**src/rtl/ahb_pkg.sv**
```systemverilog
// ============================================================================
//  Module   : ahb_pkg
//  Purpose  : Shared AHB transfer/response encodings and engine state type.
//  Revision : 1.0  initial release
// ============================================================================
`default_nettype none

package ahb_pkg;

    localparam logic [1:0] HTRANS_IDLE   = 2'b00;
    localparam logic [1:0] HTRANS_BUSY   = 2'b01;
    localparam logic [1:0] HTRANS_NONSEQ = 2'b10;
    localparam logic [1:0] HTRANS_SEQ    = 2'b11;

    localparam logic [1:0] HRESP_OKAY    = 2'b00;
    localparam logic [1:0] HRESP_ERROR   = 2'b01;

    typedef enum logic [2:0] {
        ST_IDLE = 3'd0,
        ST_ADDR = 3'd1,
        ST_LAST = 3'd2,
        ST_ERR  = 3'd3,
        ST_DONE = 3'd4
    } state_t;

endpackage

`default_nettype wire

```
**src/rtl/ahb_addr_gen.sv**
```systemverilog
// ============================================================================
//  Module   : ahb_addr_gen
//  Purpose  : Next-beat address: increment, 1KB boundary detect, wrap masking.
//  Revision : 1.0  initial release
// ============================================================================
`default_nettype none

module ahb_addr_gen
    import ahb_pkg::*;
#(
    parameter int ADDR_W = 32,
    parameter int DATA_W = 32,
    parameter int LEN_W  = 5
) (
    input  logic [ADDR_W-1:0] addr,
    input  logic [LEN_W-1:0]  len,
    input  logic              wrap,
    output logic [ADDR_W-1:0] next_addr,
    output logic              force_nonseq
);

    localparam int BYTES  = DATA_W / 8;
    localparam int BSHIFT = $clog2(BYTES);

    logic [ADDR_W-1:0] incr;
    logic [ADDR_W-1:0] mask;

    always_comb begin
        incr = addr + ADDR_W'(BYTES);
        mask = (ADDR_W'(len) << BSHIFT) - ADDR_W'(1);
        if (wrap) begin
            // Wrapping bursts stay inside one aligned block, so never split at 1KB
            next_addr    = (addr & ~mask) | (incr & mask);
            force_nonseq = 1'b0;
        end else begin
            next_addr    = incr;
            force_nonseq = (incr[9:0] == 10'd0);
        end
    end

endmodule

`default_nettype wire

```
**src/rtl/ahb_burst_master.sv**
```systemverilog
// ============================================================================
//  Module   : ahb_burst_master
//  Purpose  : Pipelined AHB burst master (INCR, optional WRAP4/8/16 when
//             AHB_WRAP_BURST_EN is defined) with wait-state and ERROR handling.
//  Revision : 1.0  initial release
// ============================================================================
`default_nettype none

module ahb_burst_master
    import ahb_pkg::*;
#(
    parameter int ADDR_W  = 32,
    parameter int DATA_W  = 32,
    parameter int MAX_LEN = 16,
    parameter int LEN_W   = $clog2(MAX_LEN + 1)
) (
    input  logic              Hclk,
    input  logic              Hreset,
    input  logic              cmd_valid,
    output logic              cmd_ready,
    input  logic              cmd_write,
    input  logic [ADDR_W-1:0] cmd_addr,
    input  logic [LEN_W-1:0]  cmd_len,
    input  logic              cmd_wrap,
    input  logic [DATA_W-1:0] wr_data,
    output logic              wr_data_ready,
    output logic              rd_valid,
    output logic [DATA_W-1:0] rd_data,
    output logic              done,
    output logic              err,
    input  logic              Hreadyout,
    input  logic [1:0]        Hresp,
    input  logic [DATA_W-1:0] Hrdata,
    output logic              Hwrite,
    output logic              Hreadyin,
    output logic [1:0]        Htrans,
    output logic [ADDR_W-1:0] Haddr,
    output logic [DATA_W-1:0] Hwdata
);

    localparam int BYTES = DATA_W / 8;

    state_t            state;
    logic [LEN_W-1:0]  beats_left;
    logic [LEN_W-1:0]  burst_len;
    logic              wrap_burst;
    logic              dp_valid;
    logic              err_seen;
    logic [LEN_W-1:0]  len_eff;
    logic              start_wrap;
    logic              resp_err;
    logic [ADDR_W-1:0] next_addr;
    logic              force_nonseq;

    assign len_eff  = (cmd_len == '0) ? LEN_W'(1) : cmd_len;
    assign resp_err = (Hresp != HRESP_OKAY);
    assign Hreadyin = Hreadyout;

    // High in the cycle whose closing edge accepts a write address and loads Hwdata
    assign wr_data_ready = (state == ST_ADDR) && Hwrite && Hreadyout;

`ifdef AHB_WRAP_BURST_EN
    assign start_wrap = cmd_wrap && ((len_eff == LEN_W'(4)) ||
                                     (len_eff == LEN_W'(8)) ||
                                     (len_eff == LEN_W'(16)));
`else
    logic unused_wrap;
    assign unused_wrap = cmd_wrap;
    assign start_wrap  = 1'b0;
`endif

    ahb_addr_gen #(
        .ADDR_W (ADDR_W),
        .DATA_W (DATA_W),
        .LEN_W  (LEN_W)
    ) u_addr_gen (
        .addr         (Haddr),
        .len          (burst_len),
        .wrap         (wrap_burst),
        .next_addr    (next_addr),
        .force_nonseq (force_nonseq)
    );

    always_ff @(posedge Hclk or posedge Hreset) begin
        if (Hreset) begin
            state      <= ST_IDLE;
            cmd_ready  <= 1'b1;
            Htrans     <= HTRANS_IDLE;
            Haddr      <= '0;
            Hwrite     <= 1'b0;
            Hwdata     <= '0;
            rd_valid   <= 1'b0;
            rd_data    <= '0;
            done       <= 1'b0;
            err        <= 1'b0;
            beats_left <= '0;
            burst_len  <= '0;
            wrap_burst <= 1'b0;
            dp_valid   <= 1'b0;
            err_seen   <= 1'b0;
        end else begin
            rd_valid <= 1'b0;
            done     <= 1'b0;
            case (state)
                ST_IDLE: begin
                    if (cmd_valid) begin
                        cmd_ready  <= 1'b0;
                        Htrans     <= HTRANS_NONSEQ;
                        Haddr      <= cmd_addr & ~ADDR_W'(BYTES - 1);
                        Hwrite     <= cmd_write;
                        beats_left <= len_eff;
                        burst_len  <= len_eff;
                        wrap_burst <= start_wrap;
                        err_seen   <= 1'b0;
                        state      <= ST_ADDR;
                    end
                end
                ST_ADDR, ST_LAST: begin
                    if (dp_valid && !Hreadyout && resp_err) begin
                        // First ERROR cycle: withdraw any pending address phase
                        Htrans <= HTRANS_IDLE;
                        state  <= ST_ERR;
                    end else if (Hreadyout) begin
                        if (dp_valid && !Hwrite && !resp_err) begin
                            rd_valid <= 1'b1;
                            rd_data  <= Hrdata;
                        end
                        if (dp_valid && resp_err) begin
                            err_seen <= 1'b1;
                        end
                        if (state == ST_LAST) begin
                            dp_valid <= 1'b0;
                            done     <= 1'b1;
                            err      <= err_seen || resp_err;
                            state    <= ST_DONE;
                        end else begin
                            dp_valid <= 1'b1;
                            if (Hwrite) begin
                                Hwdata <= wr_data;
                            end
                            if (beats_left > LEN_W'(1)) begin
                                Haddr      <= next_addr;
                                Htrans     <= force_nonseq ? HTRANS_NONSEQ : HTRANS_SEQ;
                                beats_left <= beats_left - LEN_W'(1);
                            end else begin
                                Htrans <= HTRANS_IDLE;
                                state  <= ST_LAST;
                            end
                        end
                    end
                end
                ST_ERR: begin
                    if (Hreadyout) begin
                        dp_valid <= 1'b0;
                        done     <= 1'b1;
                        err      <= 1'b1;
                        state    <= ST_DONE;
                    end
                end
                ST_DONE: begin
                    err       <= 1'b0;
                    cmd_ready <= 1'b1;
                    state     <= ST_IDLE;
                end
                default: begin
                    state <= ST_IDLE;
                end
            endcase
        end
    end

endmodule

`default_nettype wire
```
**config.mk**
```make
export PLATFORM = asap7
export DESIGN_NAME = ahb_burst_master
export DESIGN_NICKNAME = d
export VERILOG_FILES = /design/src/rtl/ahb_pkg.sv /design/src/rtl/ahb_addr_gen.sv /design/src/rtl/ahb_burst_master.sv
export SDC_FILE = /design/constraint.sdc
export NUM_CORES = 1
export LEC_CHECK = 0
export ABC_AREA = 1
export BUFFER_PORTS_ARGS = -buffer_cell BUFx2_ASAP7_75t_R
export CAP_MARGIN = 20
export CORE_AREA = 3 3 18 18.2
export CORNER = BC
export DETAILED_ROUTE_END_ITERATION = 10
export DIE_AREA = 0 0 21 21.2
export PLACE_DENSITY = 0.75
export SLEW_MARGIN = 10
export SYNTH_ARGS = -nofsm -noshare
export SYNTH_HDL_FRONTEND = slang
export SYNTH_HIERARCHICAL = 1
export SYNTH_MINIMUM_KEEP_SIZE = 0
export SYNTH_SLANG_ARGS = --single-unit
export TNS_END_PERCENT = 20
```
**constraint.sdc**
```tcl
# times in ps, capacitances in fF
create_clock -name Hclk -period 770 [get_ports Hclk]
set_input_delay 115.5 -clock Hclk [delete_from_list [all_inputs] [get_ports Hclk]]
set_output_delay 115.5 -clock Hclk [all_outputs]
set_load 0.5 [all_outputs]
```
# [Word-level counts from Yosys, hierarchy flattened]
# Index checks and enable logic that the tools add are counted.
[op_classes] n_eq_ne=15 muxes=52 bitwise=2 add_sub_neg=2 n_lt_le_gt_ge=1 reduce_logical=30
[ops] op="$mux 32" count=5
[ops] op="$pmux 32 s2" count=1
[ops] op="$add 32x3->32 const B" count=1
[ops] op="$mux 5" count=6
[ops] op="$mux 1" count=21
[ops] op="$mux 3" count=6
[ops] op="$ne 2x2->1 const B" count=8
[ops] op="$reduce_and 4->1" count=4
[ops] op="$reduce_and 5->1" count=3
[ops] op="$logic_not 10->1" count=1
[ops] op="$mux 2" count=5
[ops] op="$pmux 5 s2" count=1
[ops] op="$pmux 3 s3" count=1
[ops] op="$pmux 1 s2" count=4
[ops] op="$reduce_bool 2->1" count=4
[ops] op="$logic_and 1x1->1" count=7
[ops] op="$eq 3x2->1 const B" count=2
[ops] op="$ne 3x3->1 const B" count=2
[ops] op="$reduce_and 6->1" count=1
[ops] op="$gt 5x1->1 const B" count=1
[ops] op="$logic_not 5->1" count=1
[ops] op="$sub 5x1->5 const B" count=1
[ops] op="$ne 4x4->1 const B" count=1
[ops] op="$pmux 2 s2" count=1
[ops] op="other kinds (10)" count=14
[totals] ff_bits=113 wordCells=115 in_bits=109

# [Longest topological paths before layout]
# Gate-level depths: netlist of the first run.
[logic_depth] depth_word=8 ltp_mapped=11

# [Cells and area by module]
# Netlist of the first run, hierarchy kept.
[modules_own_cells] module="ahb_burst_master" area_per_inst_um2=90.731 cells_each=645 seq_area_each_um2=44.731 instances=1
[modules_own_cells] module="ahb_addr_gen" area_per_inst_um2=19.348 cells_each=178 seq_area_each_um2=0.000 instances=1

# [Worst setup path before layout of the first run]
# No wires, ideal clock.
[synth_timing] path_kind="input to output" from="in Hreadyout" to="out wr_data_ready" cell_stages=3 arrival_ps=183.9 path_slack_ps=470.6 t_required_ps=654.5 cell_sequence="AND3x1 -> BUFx2 -> BUFx2"
[synth_between] elab_chain_cells=1
[synth_rtl] item="start, declared" line_no="ahb_burst_master.sv:31" source="input logic Hreadyout,"
[synth_rtl] item="$logic_and 1x1->1" line_no="ahb_burst_master.sv:60" source="assign wr_data_ready = (state == ST_ADDR) && Hwrite && Hreadyout;"
[synth_rtl] item="end, declared" line_no="ahb_burst_master.sv:26" source="output logic wr_data_ready,"
# No other way between the ends.

# [Worst setup path in the final report of the first run]
[layout_timing] from="reg state[1]" to="reg Haddr[19]"
[layout_between] elab_chain_cells=4
[layout_rtl] item="start, declared" line_no="ahb_burst_master.sv:43" source="state_t state;"
[layout_rtl] item="start signal, assigned" line_no="ahb_burst_master.sv:86" source="state <= ST_IDLE;"
[layout_rtl] item="start signal, assigned" line_no="ahb_burst_master.sv:115" source="state <= ST_ADDR;"
[layout_rtl] item="start signal, assigned" line_no="ahb_burst_master.sv:122" source="state <= ST_ERR;"
[layout_rtl] item="$eq 3x1->1 or $eq 3x2->1 (tied branches)" line_no="ahb_burst_master.sv:104, ahb_burst_master.sv:131"
[layout_rtl] item="$reduce_or 2->1" line_no="ahb_burst_master.sv:104" source="case (state)"
[layout_rtl] item="$ne 2x2->1 (no line) or $reduce_bool 2->1 (tied branches)"
[layout_rtl] item="$reduce_and 6->1 (no line)"
[layout_rtl] item="end signal, assigned" line_no="ahb_burst_master.sv:109" source="Haddr <= cmd_addr & ~ADDR_W'(BYTES - 1);"
[layout_rtl] item="end signal, assigned" line_no="ahb_burst_master.sv:142" source="Haddr <= next_addr;"
[layout_rtl] item="end, declared" line_no="ahb_burst_master.sv:37" source="output logic [ADDR_W-1:0] Haddr,"
# Several ways; a longest one is shown, not always the timed one.
# A chain may end at the register's enable or synchronous reset.

==> results.md, run 1 <==
- The slowest library cell on the worst path is NAND2x2_ASAP7_75t_R.
- The total of max-cap violations is 0.
- Synthesis produced slightly above 800 cells.
- For the worst setup path, the data required time is approximately 820 ps.
- The buffer type at the clock tree root is BUFx4_ASAP7_75t_R.
- The pin count of the biggest net entering global routing is around 120.
- The post-route setup TNS is 0 ps.
- The starting utilization of the core area is approximately 50%.
- Dividing the detail-routed wire length by the instance count gives about 2.2 um.
- After synthesis, the netlist uses 38 different library cells.
- During I/O placement, the number of pins put on the boundary was 214.
- The number of sinks handled by clock tree synthesis is 118.
- The total die area is 445 um2.
- Measured in cells, the most critical reg-to-reg path has a length of 8.
- The final clock period utilization by the worst path is 66.0%.
- The cell family contributing the most delay on the critical path is simple AND/OR/NAND/NOR gates.
- The kind of capture point of the worst setup path is a register.
- In the routed design, unresolved DRC markers number 0.
- The adder and majority gate portion of the synthesized area is 0%.
- Once layout is complete, the utilization of the core stands at around 61%.
- The final weighted congestion of routability-driven global placement is 0.544.
- The post-cts hold buffer count is 0.
- The leakage power is approximately 65 nW.
- On the final layout, the worst clock skew is 6.65 ps.
- After synthesis, the cell types taking the most area are DFFASRHQNx1_ASAP7_75t_R 41%, OAI21x1_ASAP7_75t_R 15%, AO21x1_ASAP7_75t_R 6.4%, NAND2x1_ASAP7_75t_R 6.4%, INVx1_ASAP7_75t_R 6.0%.
- In this run the deepest clock path goes through 2 buffers.
- The critical register-to-register path startpoint is state[1].
- The setup slack at placement is 264 ps.
- TritonCTS built the clock tree.
- The number of global-route vias before repair is 7,271.
- The number of warning messages in the yosys log is 33.
- The setup check on the worst reg-to-reg path leaves a slack of roughly 260 ps.
- The total power is approximately 0.0017 W.
- The critical path crosses 8 cells after its start point.
- Among all flip-flop cells after synthesis, the most frequent one is DFFASRHQNx1_ASAP7_75t_R.
- The remaining antenna violation count after routing is 0.
- Across every metal layer, demand over resource in global routing totals approximately 7.4%.
- The final net count is ~1,200.
- The worst hold path belongs to the class reg2reg.
- Setup repair after global routing left no endpoint under its margin.
- For this run, asynchronously set or reset flops after synthesis account for between 90% and 100%.
- The number of inserted filler cells in the final layout is ~1,200.
- Relative to the synthesized area, the layout overhead comes to 23.7%.
- The count of final max-slew check failures was 0.
- The first-pass detailed-route iteration total is 3.
- The top cell types in the final layout, fill and taps aside, are 210 x BUFx2_ASAP7_75t_R, 149 x INVx1_ASAP7_75t_R, 144 x OAI21x1_ASAP7_75t_R, 118 x DFFASRHQNx1_ASAP7_75t_R, 118 x TIEHIx1_ASAP7_75t_R.
- The count of buffers added on input and output ports is 210.
- Summing the areas of all xor and xnor instances in the mapped netlist gives 4.01% of the synthesized area.
- The worst ir drop on vdd is 3420 uV.
- For this run, the slowest stage of the critical path takes 119 ps.
- By instance count, the cell type seen most on the critical path is INVx2_ASAP7_75t_R.
- Summed over all layers, the global routing overflow is 0.
- The wire length of the first global-routing pass is approximately 4.2 mm.
- Dividing the synthesized area by the synthesized cell count gives approximately 0.13 um2.
- Of all nets on the critical path, the largest fanout is 43.
- The DRC violation total after the first TritonRoute iteration is 251.
- Detailed placement finished with a half-perimeter wire length of 2.14 mm.
- Summing the areas of all compound-gate instances in the mapped netlist gives 24.2% of the synthesized area.
- Post-CTS timing repair inserted 0 buffers for setup.
- The total number of vias is ~8,000.
- Leaving out fill and tap cells, the most frequent cell in the layout is BUFx2_ASAP7_75t_R.
- The post-synthesis sequential area ratio is roughly 41%.
- Clock-pin slew was measured on the worst setup and hold paths at about 12 ps.
- Data on the critical path arrives at its endpoint at approximately 560 ps.
- In this run the cell area of the synthesized design comes to approximately 110 um2.
- Of the total synthesized cell area, the portion taken by AND, OR, NAND and NOR gates is between 20% and 30%.
- The repair_antennas step left the layout with diodes totalling 0.
- The final critical-path required period is approximately 510 ps.
- The number of H-tree levels is 4.
- The last element of the critical path is Haddr[19].
- After layout, the worst setup slack is 262 ps.
- The synthesized design contains around 120 register bits.
- The startpoint of the tightest hold check path is rd_data[1].
- After floorplanning, the core was sized to cover ~220 um2.
- DFFASRHQNx1_ASAP7_75t_R takes more of the synthesized area than any other cell.
- The origin of the worst setup path is state[1].
- The run finished with clean final reports.
- STA classifies the critical path startpoint as a register.
- The row count is 55.
- For the worst-skew pair, the clock arrives at the later sink with an insertion delay of 64 ps.
- The critical path goes through INVx2 -> NAND3x1 -> NAND2x2 -> OA21x2 -> INVx2 -> NAND2x1 -> BUFx3 -> OAI21x1.
- The dominant combinational cell family by area after synthesis is compound AO/OA/AOI/OAI gates.
- After synthesis, the largest area contributor takes up between 40% and 50% of total cell area.
- Timing would allow up to just under 2000 MHz.
- In the final layout, the share of cells above drive strength 1 is 27.8%.
- The number of failing setup endpoints in the final timing report is 0.
- The chip height is about 21 um.
- The start-to-end type of the worst setup path is reg2reg.
- The power density over cell area is 12,100 nW/um2.
- The vias per cell is between 6 and 7.
- Hold is met by 38.0 ps.
- The total count of hold-check failures in the final report came to 0.
- The worst path buffer plus inverter count is 3.
- The number of gates resized after cts is 0.
- The critical register-to-register path endpoint is Haddr[19].
- Summed over all layers, the routed wires come to 2.76 mm.
- The chip width is between 20 and 25 um.
- The slew at the pin with the worst max-slew slack is approximately 220 ps.
- The number of buffers inserted during clock tree synthesis is 17.
- The worst slew slack as a fraction of its limit is between 30% and 40%.
[how the worst min path moves through the flow]
stage / to / slack [ps] / depth (start not counted)
floorplan: rd_data[0] / 37 / 1
global placement: rd_data[1] / 38 / 1
detailed placement: rd_data[1] / 38 / 1
CTS: rd_data[1] / 38 / 1
global route: rd_data[1] / 39 / 1
finish: rd_data[1] / 38 / 1
[area by class of cell]
type / count / area [um2] / area share [%]
clock inverter: 12 / 1.88 / 1.38
tap: 110 / 3.21 / 2.35
tie: 119 / 5.21 / 3.82
clock buffer: 20 / 4.07 / 2.99
inverter: 155 / 6.91 / 5.07
timing repair buffer: 214 / 15.7 / 11.5
sequential: 118 / 44.7 / 32.8
multi-input combinational: 505 / 54.5 / 40.0
[worst reg2reg max path, stage by stage, from the launching register on]
cell	delay, ps
DFFASRHQNx1_ASAP7_75t_R	54
INVx2_ASAP7_75t_R	20
NAND3x1_ASAP7_75t_R	63
NAND2x2_ASAP7_75t_R	125
OA21x2_ASAP7_75t_R	109
INVx2_ASAP7_75t_R	14
NAND2x1_ASAP7_75t_R	30
BUFx3_ASAP7_75t_R	55
OAI21x1_ASAP7_75t_R	29
[cell usage after synthesis, types with 2 or more instances]
library cell             count
INVx1_ASAP7_75t_R          150
OAI21x1_ASAP7_75t_R        144
DFFASRHQNx1_ASAP7_75t_R    118
AO21x1_ASAP7_75t_R          80
NAND2x1_ASAP7_75t_R         80
NOR2x1_ASAP7_75t_R          74
BUFx2_ASAP7_75t_R           28
NAND3x1_ASAP7_75t_R         19
AND2x2_ASAP7_75t_R          15
AOI21x1_ASAP7_75t_R         14
XOR2x2_ASAP7_75t_R          11
XNOR2x2_ASAP7_75t_R         10
NAND2x2_ASAP7_75t_R          9
BUFx3_ASAP7_75t_R            8
AND3x1_ASAP7_75t_R           7
NOR2x2_ASAP7_75t_R           7
AND4x1_ASAP7_75t_R           6
OA21x2_ASAP7_75t_R           6
NOR3x1_ASAP7_75t_R           5
BUFx6f_ASAP7_75t_R           3
INVx2_ASAP7_75t_R            3
XNOR2x1_ASAP7_75t_R          3
XOR2x1_ASAP7_75t_R           3
AO32x1_ASAP7_75t_R           2
BUFx12f_ASAP7_75t_R          2
BUFx4f_ASAP7_75t_R           2
OR2x2_ASAP7_75t_R            2
OR4x1_ASAP7_75t_R            2
[registers in the layout, summed over array words and instances, names as in the netlist]
signal,flops
beats_left,5
err,1
cmd_ready,1
rd_valid,1
Haddr,32
burst_len,5
Hwdata,32
done,1
err_seen,1
dp_valid,1
rd_data,32
Hwrite,1
state,3
Htrans,2
[routing by layer]
layer  track usage (%)  up-vias  routed length, um
M7                   0        -                  0
M1                   -     3071                  -
M6                   0        0                  0
M3                12.1      480               1110
M4                4.87      123                452
M5                3.46        0                191
M2                16.3     4305               1000
[metrics by stage]
stage	instances	cell area, um2
global route	1253	136
finish	1253	136
detailed placement	1221	130
global placement	1221	130
floorplan	940	115
CTS	1253	136
[power by group]
part | internal [W] | leakage (nW) | total (W) | switching (W)
combinational | 0.000383 | 46.5 | 0.000899 | 0.000516
sequential | 0.000401 | 13.8 | 0.000473 | 0.0000720
clock | 0.000161 | 4.90 | 0.000279 | 0.000118
[cell families after synthesis]
logic type | count (synthesis)
compound gates | 248
simple gates | 230
xor+xnor | 27
flops | 118
buf+inv | 198
other cells | 2
(Power assumes the default switching activity.)
==> run 2, diff against run 1 <==
- clock period: 770 -> 500 ps (I/O delays scaled with it)
==> run 2 against run 1 <==
Against the previous run:
- combinational power increased by 54%
- utilization rose by 0.052 points
- first-iteration DRC count decreased by 43%
- register-to-register slack got worse by 130 ps
- flip-flop and latch count unchanged
- global-route usage is essentially flat
- sequential power increased by 54%
- die area unchanged
- maximum frequency up 39%
- routed wire length up 0.87%
- critical endpoint unchanged
==> results.md, run 2 (same netlist as run 1, synthesis figures left out) <==
- Result of the run: finished, final reports clean (unchanged).
- The number of port buffers is 210 (unchanged).
- The wire length of the first global-routing pass is 4.15 mm (was 4.16 mm).
- The number of global-route vias before repair was 7,249 (was 7,271).
- The depth of the worst register-to-register path was 9 (was 8).
- The number of failing setup endpoints in the final timing report was 0 (unchanged).
- The setup skew after layout was 4.51 ps (was 6.65 ps).
- The later-pin clock latency in the skew report is 62 ps (was 64 ps).
- The worst ir drop on vdd is 5700 uV (was 3420 uV).
- The post-synthesis to final-layout area growth came to 23.9% (was 23.7%).
- The total number of vias is 8,044 (was 7,979).
- The number of H-tree levels was 4 (unchanged).
- The most common library cell in the layout ignoring fill and taps was BUFx2_ASAP7_75t_R (unchanged).
- The slowest library cell on the worst path is DFFASRHQNx1_ASAP7_75t_R (was NAND2x2_ASAP7_75t_R).
- The total count of hold-check failures in the final report is 0 (unchanged).
- Largest registers in the final layout: Haddr: 32 flops, Hwdata: 32 flops, rd_data: 32 flops (unchanged).
- The critical register-to-register path endpoint was Haddr[19] (unchanged).
- The sum of overflow across all layers after global routing came to 0 (unchanged).
- The worst path buffer plus inverter count is 3 (unchanged).
- The largest fanout on the critical path was 42 (was 43).
- The kind of capture point of the worst setup path was a register (unchanged).
- The data required time of the worst path is 545 ps (was 823 ps).
- The global-route usage over all layers is 7.37% (was 7.36%).
- The DRC violation count after routing was 0 (unchanged).
- The uppermost signal routing layer after detailed routing is M5 (unchanged).
- The CTS tree is built (unchanged).
- The ratio of cells with drive above 1 in the final layout came to 28.1% (was 27.8%).
- The post-route setup TNS is 0 ps (unchanged).
- The kind of launch point of the worst setup path is a register (unchanged).
- The start-to-end type of the worst setup path is reg2reg (unchanged).
- The critical register-to-register path startpoint is state[2] (was state[1]).
- The path type of the worst min-delay path is in2reg (was reg2reg).
- The final weighted congestion of routability-driven global placement is 0.547 (was 0.544).
- The core footprint is 222 um2 (unchanged).
- The remaining antenna violation count after routing is 0 (unchanged).
- The post-DP HPWL is 2.20 mm (was 2.14 mm).
- The slew at the pin with the worst max-slew slack is 206 ps (was 224 ps).
- The highest cell delay on the worst timing path is 61 ps (was 119 ps).
- The register-to-register path setup slack is 134 ps (was 262 ps).
- The power density over cell area was 18,500 nW/um2 (was 12,100 nW/um2).
- The number of buffers inserted during clock tree synthesis is 17 (unchanged).
- The clock-pin slew reported for the worst setup and hold paths after clock tree synthesis is 14 ps (was 12 ps).
- The total die area is 445 um2 (unchanged).
- The worst slew slack as a fraction of its limit came to 35.6% (was 30.1%).
- The maximum clock insertion buffer count is 2 (unchanged).
- The final net count is 1,244 (was 1,239).
- The number of logic stages on the critical path including buffering is 9 (was 8).
- The pin count of the biggest net entering global routing is 65 (was 119).
- The wire length per cell after detailed routing is 2.21 um (was 2.20 um).
- Critical path cell sequence: AND2x2 -> NAND2x2 -> NAND2x2 -> BUFx3 -> OA21x2 -> INVx2 -> NAND2x1 -> BUFx3 -> OAI21x1 (was INVx2 -> NAND3x1 -> NAND2x2 -> OA21x2 -> INVx2 -> NAND2x1 -> BUFx3 -> OAI21x1).
- The first-pass detailed-route iteration total is 4 (was 3).
- The M4 routed wirelength is 422 um (was 452 um).
- The leakage power was 65.3 nW (was 65.2 nW).
- The chip height was 21.2 um (unchanged).
- The chip width is 21 um (unchanged).
- Unrepaired setup endpoints after global routing: no (unchanged).
- The cell depth of the worst min-delay path is 2 (was 1).
- The family of cells with the greatest summed delay on the critical path is simple AND/OR/NAND/NOR gates (unchanged).
- The overall routed net length was 2.79 mm (was 2.76 mm).
- Commonest non-fill, non-tap cells in the layout: 210 x BUFx2_ASAP7_75t_R, 149 x INVx1_ASAP7_75t_R, 144 x OAI21x1_ASAP7_75t_R, 118 x DFFASRHQNx1_ASAP7_75t_R, 118 x TIEHIx1_ASAP7_75t_R (unchanged).
- The number of primary I/O pins is 214 (unchanged).
- The final standard cell utilization of the core was 61.4% (was 61.3%).
- The final critical-path required period is 366 ps (was 508 ps).
- The number of gates resized after cts is 0 (unchanged).
- The startpoint of the tightest hold check path is wr_data[8] (was rd_data[1]).
- The M2 layer wirelength in the final routing is 1.03 mm (was 1.00 mm).
- The maximum clock rate came to 2740 MHz (was 1970 MHz).
- The data arrival at the endpoint of the critical path is 411 ps (was 561 ps).
- The number of inserted filler cells in the final layout is 1,258 (was 1,238).
- The count of final max-slew check failures is 0 (unchanged).
- The DRC violation total after the first TritonRoute iteration is 144 (was 251).
- The post-cts hold buffer count is 0 (unchanged).
- The starting utilization of the core area was 49.6% (unchanged).
- The row count is 55 (unchanged).
- The final clock period utilization by the worst path came to 73.1% (was 66.0%).
- The post-CTS setup-driven buffer insertion count is 0 (unchanged).
- The vias per cell is 6.39 (was 6.37).
- The buffer type at the clock tree root is BUFx4_ASAP7_75t_R (unchanged).
- The final antenna diode count came to 0 (unchanged).
- The end point of the worst hold path is Hwdata[8] (was rd_data[1]).
- The routed length on M3 came to 1.15 mm (was 1.11 mm).
- The total of max-cap violations is 0 (unchanged).
- The number of sinks handled by clock tree synthesis is 118 (unchanged).
run 2: power breakdown:
part	leakage, nW	internal [W]	switching, W
Clock	4.54	0.000223	0.000184
Combinational	47.0	0.000587	0.000797
Sequential	13.8	0.000617	0.000110
run 2: stage by stage:
stage | area (um2) | setup WS [ps] | cells | power, W | hold WS [ps]
6_report | 136 | 134 | 1258 | 0.00252 | 22.6
5_1_grt | 136 | 125 | 1258 | 0.00262 | 19.1
4_1_cts | 136 | 133 | 1258 | 0.00253 | 22.6
3_5_place_dp | 131 | 141 | 1226 | 0.00213 | 38.1
3_3_place_gp | 131 | 142 | 1226 | 0.00211 | 37.7
2_1_floorplan | 115 | 117 | 940 | 0.00186 | 36.9
run 2: how the worst max path moves through the flow:
| stage | startpoint | to | slack, ps |
|---|---|---|---|
| 6_report | state[2] | Haddr[19] | 134 |
| 2_1_floorplan | Hreset | cmd_ready | 117 |
| 4_1_cts | state[2] | Haddr[20] | 133 |
| 3_5_place_dp | state[2] | Haddr[20] | 141 |
| 5_1_grt | state[2] | Haddr[19] | 125 |
| 3_3_place_gp | state[2] | Haddr[17] | 142 |
run 2: cell type report:
class | instances | area [um2] | area share (%)
repair buffers | 219 | 16.2 | 11.8
well taps | 110 | 3.21 | 2.35
inverters | 155 | 6.91 | 5.07
clock buffers | 18 | 3.60 | 2.64
tie cells | 119 | 5.21 | 3.82
multi-input cells | 505 | 54.5 | 40.0
clock inverters | 14 | 2.03 | 1.49
flip-flops and latches | 118 | 44.7 | 32.8
run 2: per-layer routing:
layer,global-route usage (%),vias up
M7,0,-
M4,4.13,128
M3,12.7,499
M6,0,0
M1,-,3081
M5,3.29,0
M2,16.4,4336
==> run 3, diff against run 2 <==
- clock period: 500 -> 341 ps (I/O delays scaled with it)
==> run 3 against run 2 <==
Against the previous run:
- utilization up 0.98 points
- combinational power up 48%
- sequential share of layout area down 0.52 points
- power up 47%
- clock power up 45%
- die area unchanged
- register-to-register slack worse by 81 ps
- clock-buffer cell count unchanged
- first-iteration DRC count down 16%
- routed wire length up 1.4%
- worst hold slack worse by 21 ps
==> results.md, run 3 (same netlist as run 1, synthesis figures left out) <==
- The remaining antenna violation count after routing is 0 (unchanged).
- Critical path cell sequence: NAND2x1 -> NOR2x1 -> AND3x2 -> BUFx2 (was AND2x2 -> NAND2x2 -> NAND2x2 -> BUFx3 -> OA21x2 -> INVx2 -> NAND2x1 -> BUFx3 -> OAI21x1).
- The final antenna diode count is 0 (unchanged).
- The number of buffers inserted during clock tree synthesis is 17 (unchanged).
- The family of cells with the greatest summed delay on the critical path is simple AND/OR/NAND/NOR gates (unchanged).
- The final net count is 1,271 (was 1,244).
- The worst ir drop on vdd is 8840 uV (was 5700 uV).
- The post-synthesis to final-layout area growth is 25.8% (was 23.9%).
- The post-route setup TNS is 0 ps (unchanged).
- The wire length of the first global-routing pass is 4.22 mm (was 4.15 mm).
- The row count came to 55 (unchanged).
- The largest fanout on the critical path is 23 (was 42).
- The CTS tree is built (unchanged).
- The depth of the worst register-to-register path is 7 (was 9).
- The kind of capture point of the worst setup path is an output port (was register).
- The wire length per cell after detailed routing was 2.20 um (was 2.21 um).
- The clock-pin slew reported for the worst setup and hold paths after clock tree synthesis is 14 ps (about the same).
- The worst slew slack as a fraction of its limit is 46.0% (was 35.6%).
- The global-route usage over all layers is 7.45% (was 7.37%).
- The slowest library cell on the worst path is DFFASRHQNx1_ASAP7_75t_R (unchanged).
- The number of global-route vias before repair is 7,326 (was 7,249).
- The setup skew after layout is 5.06 ps (was 4.51 ps).
- The number of port buffers came to 210 (unchanged).
- The vias per cell is 6.40 (was 6.39).
- The total number of vias is 8,225 (was 8,044).
- The buffer type at the clock tree root was BUFx4_ASAP7_75t_R (unchanged).
- The chip height is 21.2 um (unchanged).
- The number of logic stages on the critical path including buffering is 4 (was 9).
- The highest cell delay on the worst timing path is 60 ps (was 61 ps).
- Unrepaired setup endpoints after global routing: no (unchanged).
- Commonest non-fill, non-tap cells in the layout: 236 x BUFx2_ASAP7_75t_R, 149 x INVx1_ASAP7_75t_R, 144 x OAI21x1_ASAP7_75t_R, 118 x DFFASRHQNx1_ASAP7_75t_R, 118 x TIEHIx1_ASAP7_75t_R (was 210 x BUFx2_ASAP7_75t_R, 149 x INVx1_ASAP7_75t_R, 144 x OAI21x1_ASAP7_75t_R, 118 x DFFASRHQNx1_ASAP7_75t_R, 118 x TIEHIx1_ASAP7_75t_R).
- The sum of overflow across all layers after global routing is 0 (unchanged).
- The DRC violation count after routing is 0 (unchanged).
- The chip width is 21 um (unchanged).
- The post-DP HPWL came to 2.20 mm (about the same).
- The number of standard cells in the layout, taps in and fillers out is 1,285 (was 1,258).
- The total count of hold-check failures in the final report is 0 (unchanged).
- The pin count of the biggest net entering global routing is 59 (was 65).
- The most common library cell in the layout ignoring fill and taps is BUFx2_ASAP7_75t_R (unchanged).
- The maximum clock insertion buffer count was 2 (unchanged).
- The number of H-tree levels is 4 (unchanged).
- The worst path buffer plus inverter count is 1 (was 3).
- The maximum clock rate is roughly 3400 MHz.
- The path type of the worst min-delay path was in2reg (unchanged).
- The critical register-to-register path endpoint is Haddr[25] (was Haddr[19]).
- The core footprint is 222 um2 (unchanged).
- The slew at the pin with the worst max-slew slack is 173 ps (was 206 ps).
- The DRC violation total after the first TritonRoute iteration is 121 (was 144).
- The origin of the worst setup path was state[2] (unchanged).
- The number of gates resized after cts is 0 (unchanged).
- The critical register-to-register path startpoint is state[2] (unchanged).
- The starting utilization of the core area was 49.6% (unchanged).
- The number of sinks handled by clock tree synthesis is 118 (unchanged).
- The register-to-register path setup slack is 54 ps (was 134 ps).
- The start-to-end type of the worst setup path is reg2out (was reg2reg).
- The overall routed net length is 2.83 mm (was 2.79 mm).
- The data arrival at the endpoint of the critical path is 242 ps (was 411 ps).
- The last element of the critical path is wr_data_ready (was Haddr[19]).
- The later-pin clock latency in the skew report was 63 ps (was 62 ps).
- The number of primary I/O pins is 214 (unchanged).
- The kind of launch point of the worst setup path is a register (unchanged).
- The final weighted congestion of routability-driven global placement came to 0.543 (was 0.547).
- The ratio of cells with drive above 1 in the final layout is 29.8% (was 28.1%).
- The routed design could run at a clock period as short as between 200 and 300 ps.
- The leakage power is 66.8 nW (was 65.3 nW).
- The total die area is 445 um2 (unchanged).
- Largest registers in the final layout: Haddr: 32 flops, Hwdata: 32 flops, rd_data: 32 flops (unchanged).
- The first-pass detailed-route iteration total is 4 (unchanged).
- The total of max-cap violations is 0 (unchanged).
- The data required time of the worst path is 290 ps (was 545 ps).
- The final clock period utilization by the worst path is around 86%.
- The power density over cell area is 26,700 nW/um2 (was 18,500 nW/um2).
- The post-CTS setup-driven buffer insertion count is 0 (unchanged).
- Result of the run: finished, final reports clean (unchanged).
- The number of failing setup endpoints in the final timing report is 0 (unchanged).
- The instance count after placement with tap cells included came to 1,227 (was 1,226).
- The count of final max-slew check failures is 0 (unchanged).
[run 3: worst min-delay path by stage]
| stage | start | to | slack, ps | cells after the start |
|---|---|---|---|---|
| 2_1_floorplan | rd_data[0] | rd_data[0] | 37 | 1 |
| 3_3_place_gp | rd_data[0] | rd_data[0] | 38 | 1 |
| 3_5_place_dp | rd_data[31] | rd_data[31] | 38 | 1 |
| 4_1_cts | wr_data[17] | Hwdata[17] | 0.04 | 2 |
| 5_1_grt | wr_data[31] | Hwdata[31] | 0.06 | 2 |
| 6_report | cmd_addr[28] | Haddr[28] | 2 | 3 |
[run 3: stage by stage]
| stage | setup WS (ps) | hold WS (ps) | area [um2] | power [W] | utilization (%) |
|---|---|---|---|---|---|
| after floorplan | 117 | 36.9 | 115 | 0.00272 | - |
| after global placement | 69.4 | 37.8 | 131 | 0.00310 | 59.0 |
| after detailed placement | 71.5 | 38.0 | 131 | 0.00313 | 59.0 |
| after CTS | 46.7 | 0.0360 | 137 | 0.00372 | 61.8 |
| after global routing | 34.5 | 0.0601 | 139 | 0.00386 | 62.4 |
| final | 47.4 | 1.73 | 139 | 0.00370 | 62.4 |
[run 3: cell type report]
class                   instances  area, um2
fillers                      1186       83.6
multi-input cells             505       54.5
flip-flops and latches        118       44.7
repair buffers                246       18.4
inverters                     155       6.91
tie cells                     119       5.21
clock buffers                  18       3.60
well taps                     110       3.21
clock inverters                14       2.00
[run 3: repair_timing]
action	4_1_cts	5_1_grt
endpoints found under the setup margin	0	0
hold buffers	10	16
hold endpoints to repair	10	16
[run 3: power by group]
group          switching (W)  internal (W)  total (W)
sequential          0.000164      0.000905    0.00107
clock               0.000263      0.000325   0.000589
combinational        0.00117      0.000870    0.00204
[run 3: layer usage]
layer	global-route usage, %	wire length [um]
M2	16.4	1010
M3	13.0	1200
M4	4.32	434
M5	3.30	187
M6	0	0
M7	0	0
[run 3: worst register-to-register path, stage by stage (launching register included)]
cell and delay (ps):
DFFASRHQNx1_ASAP7_75t_R 60, AND2x2_ASAP7_75t_R 31, NAND2x2_ASAP7_75t_R 13, NAND2x2_ASAP7_75t_R 24, OA21x2_ASAP7_75t_R 28, BUFx3_ASAP7_75t_R 37, OAI21x1_ASAP7_75t_R 72, OAI21x1_ASAP7_75t_R 12
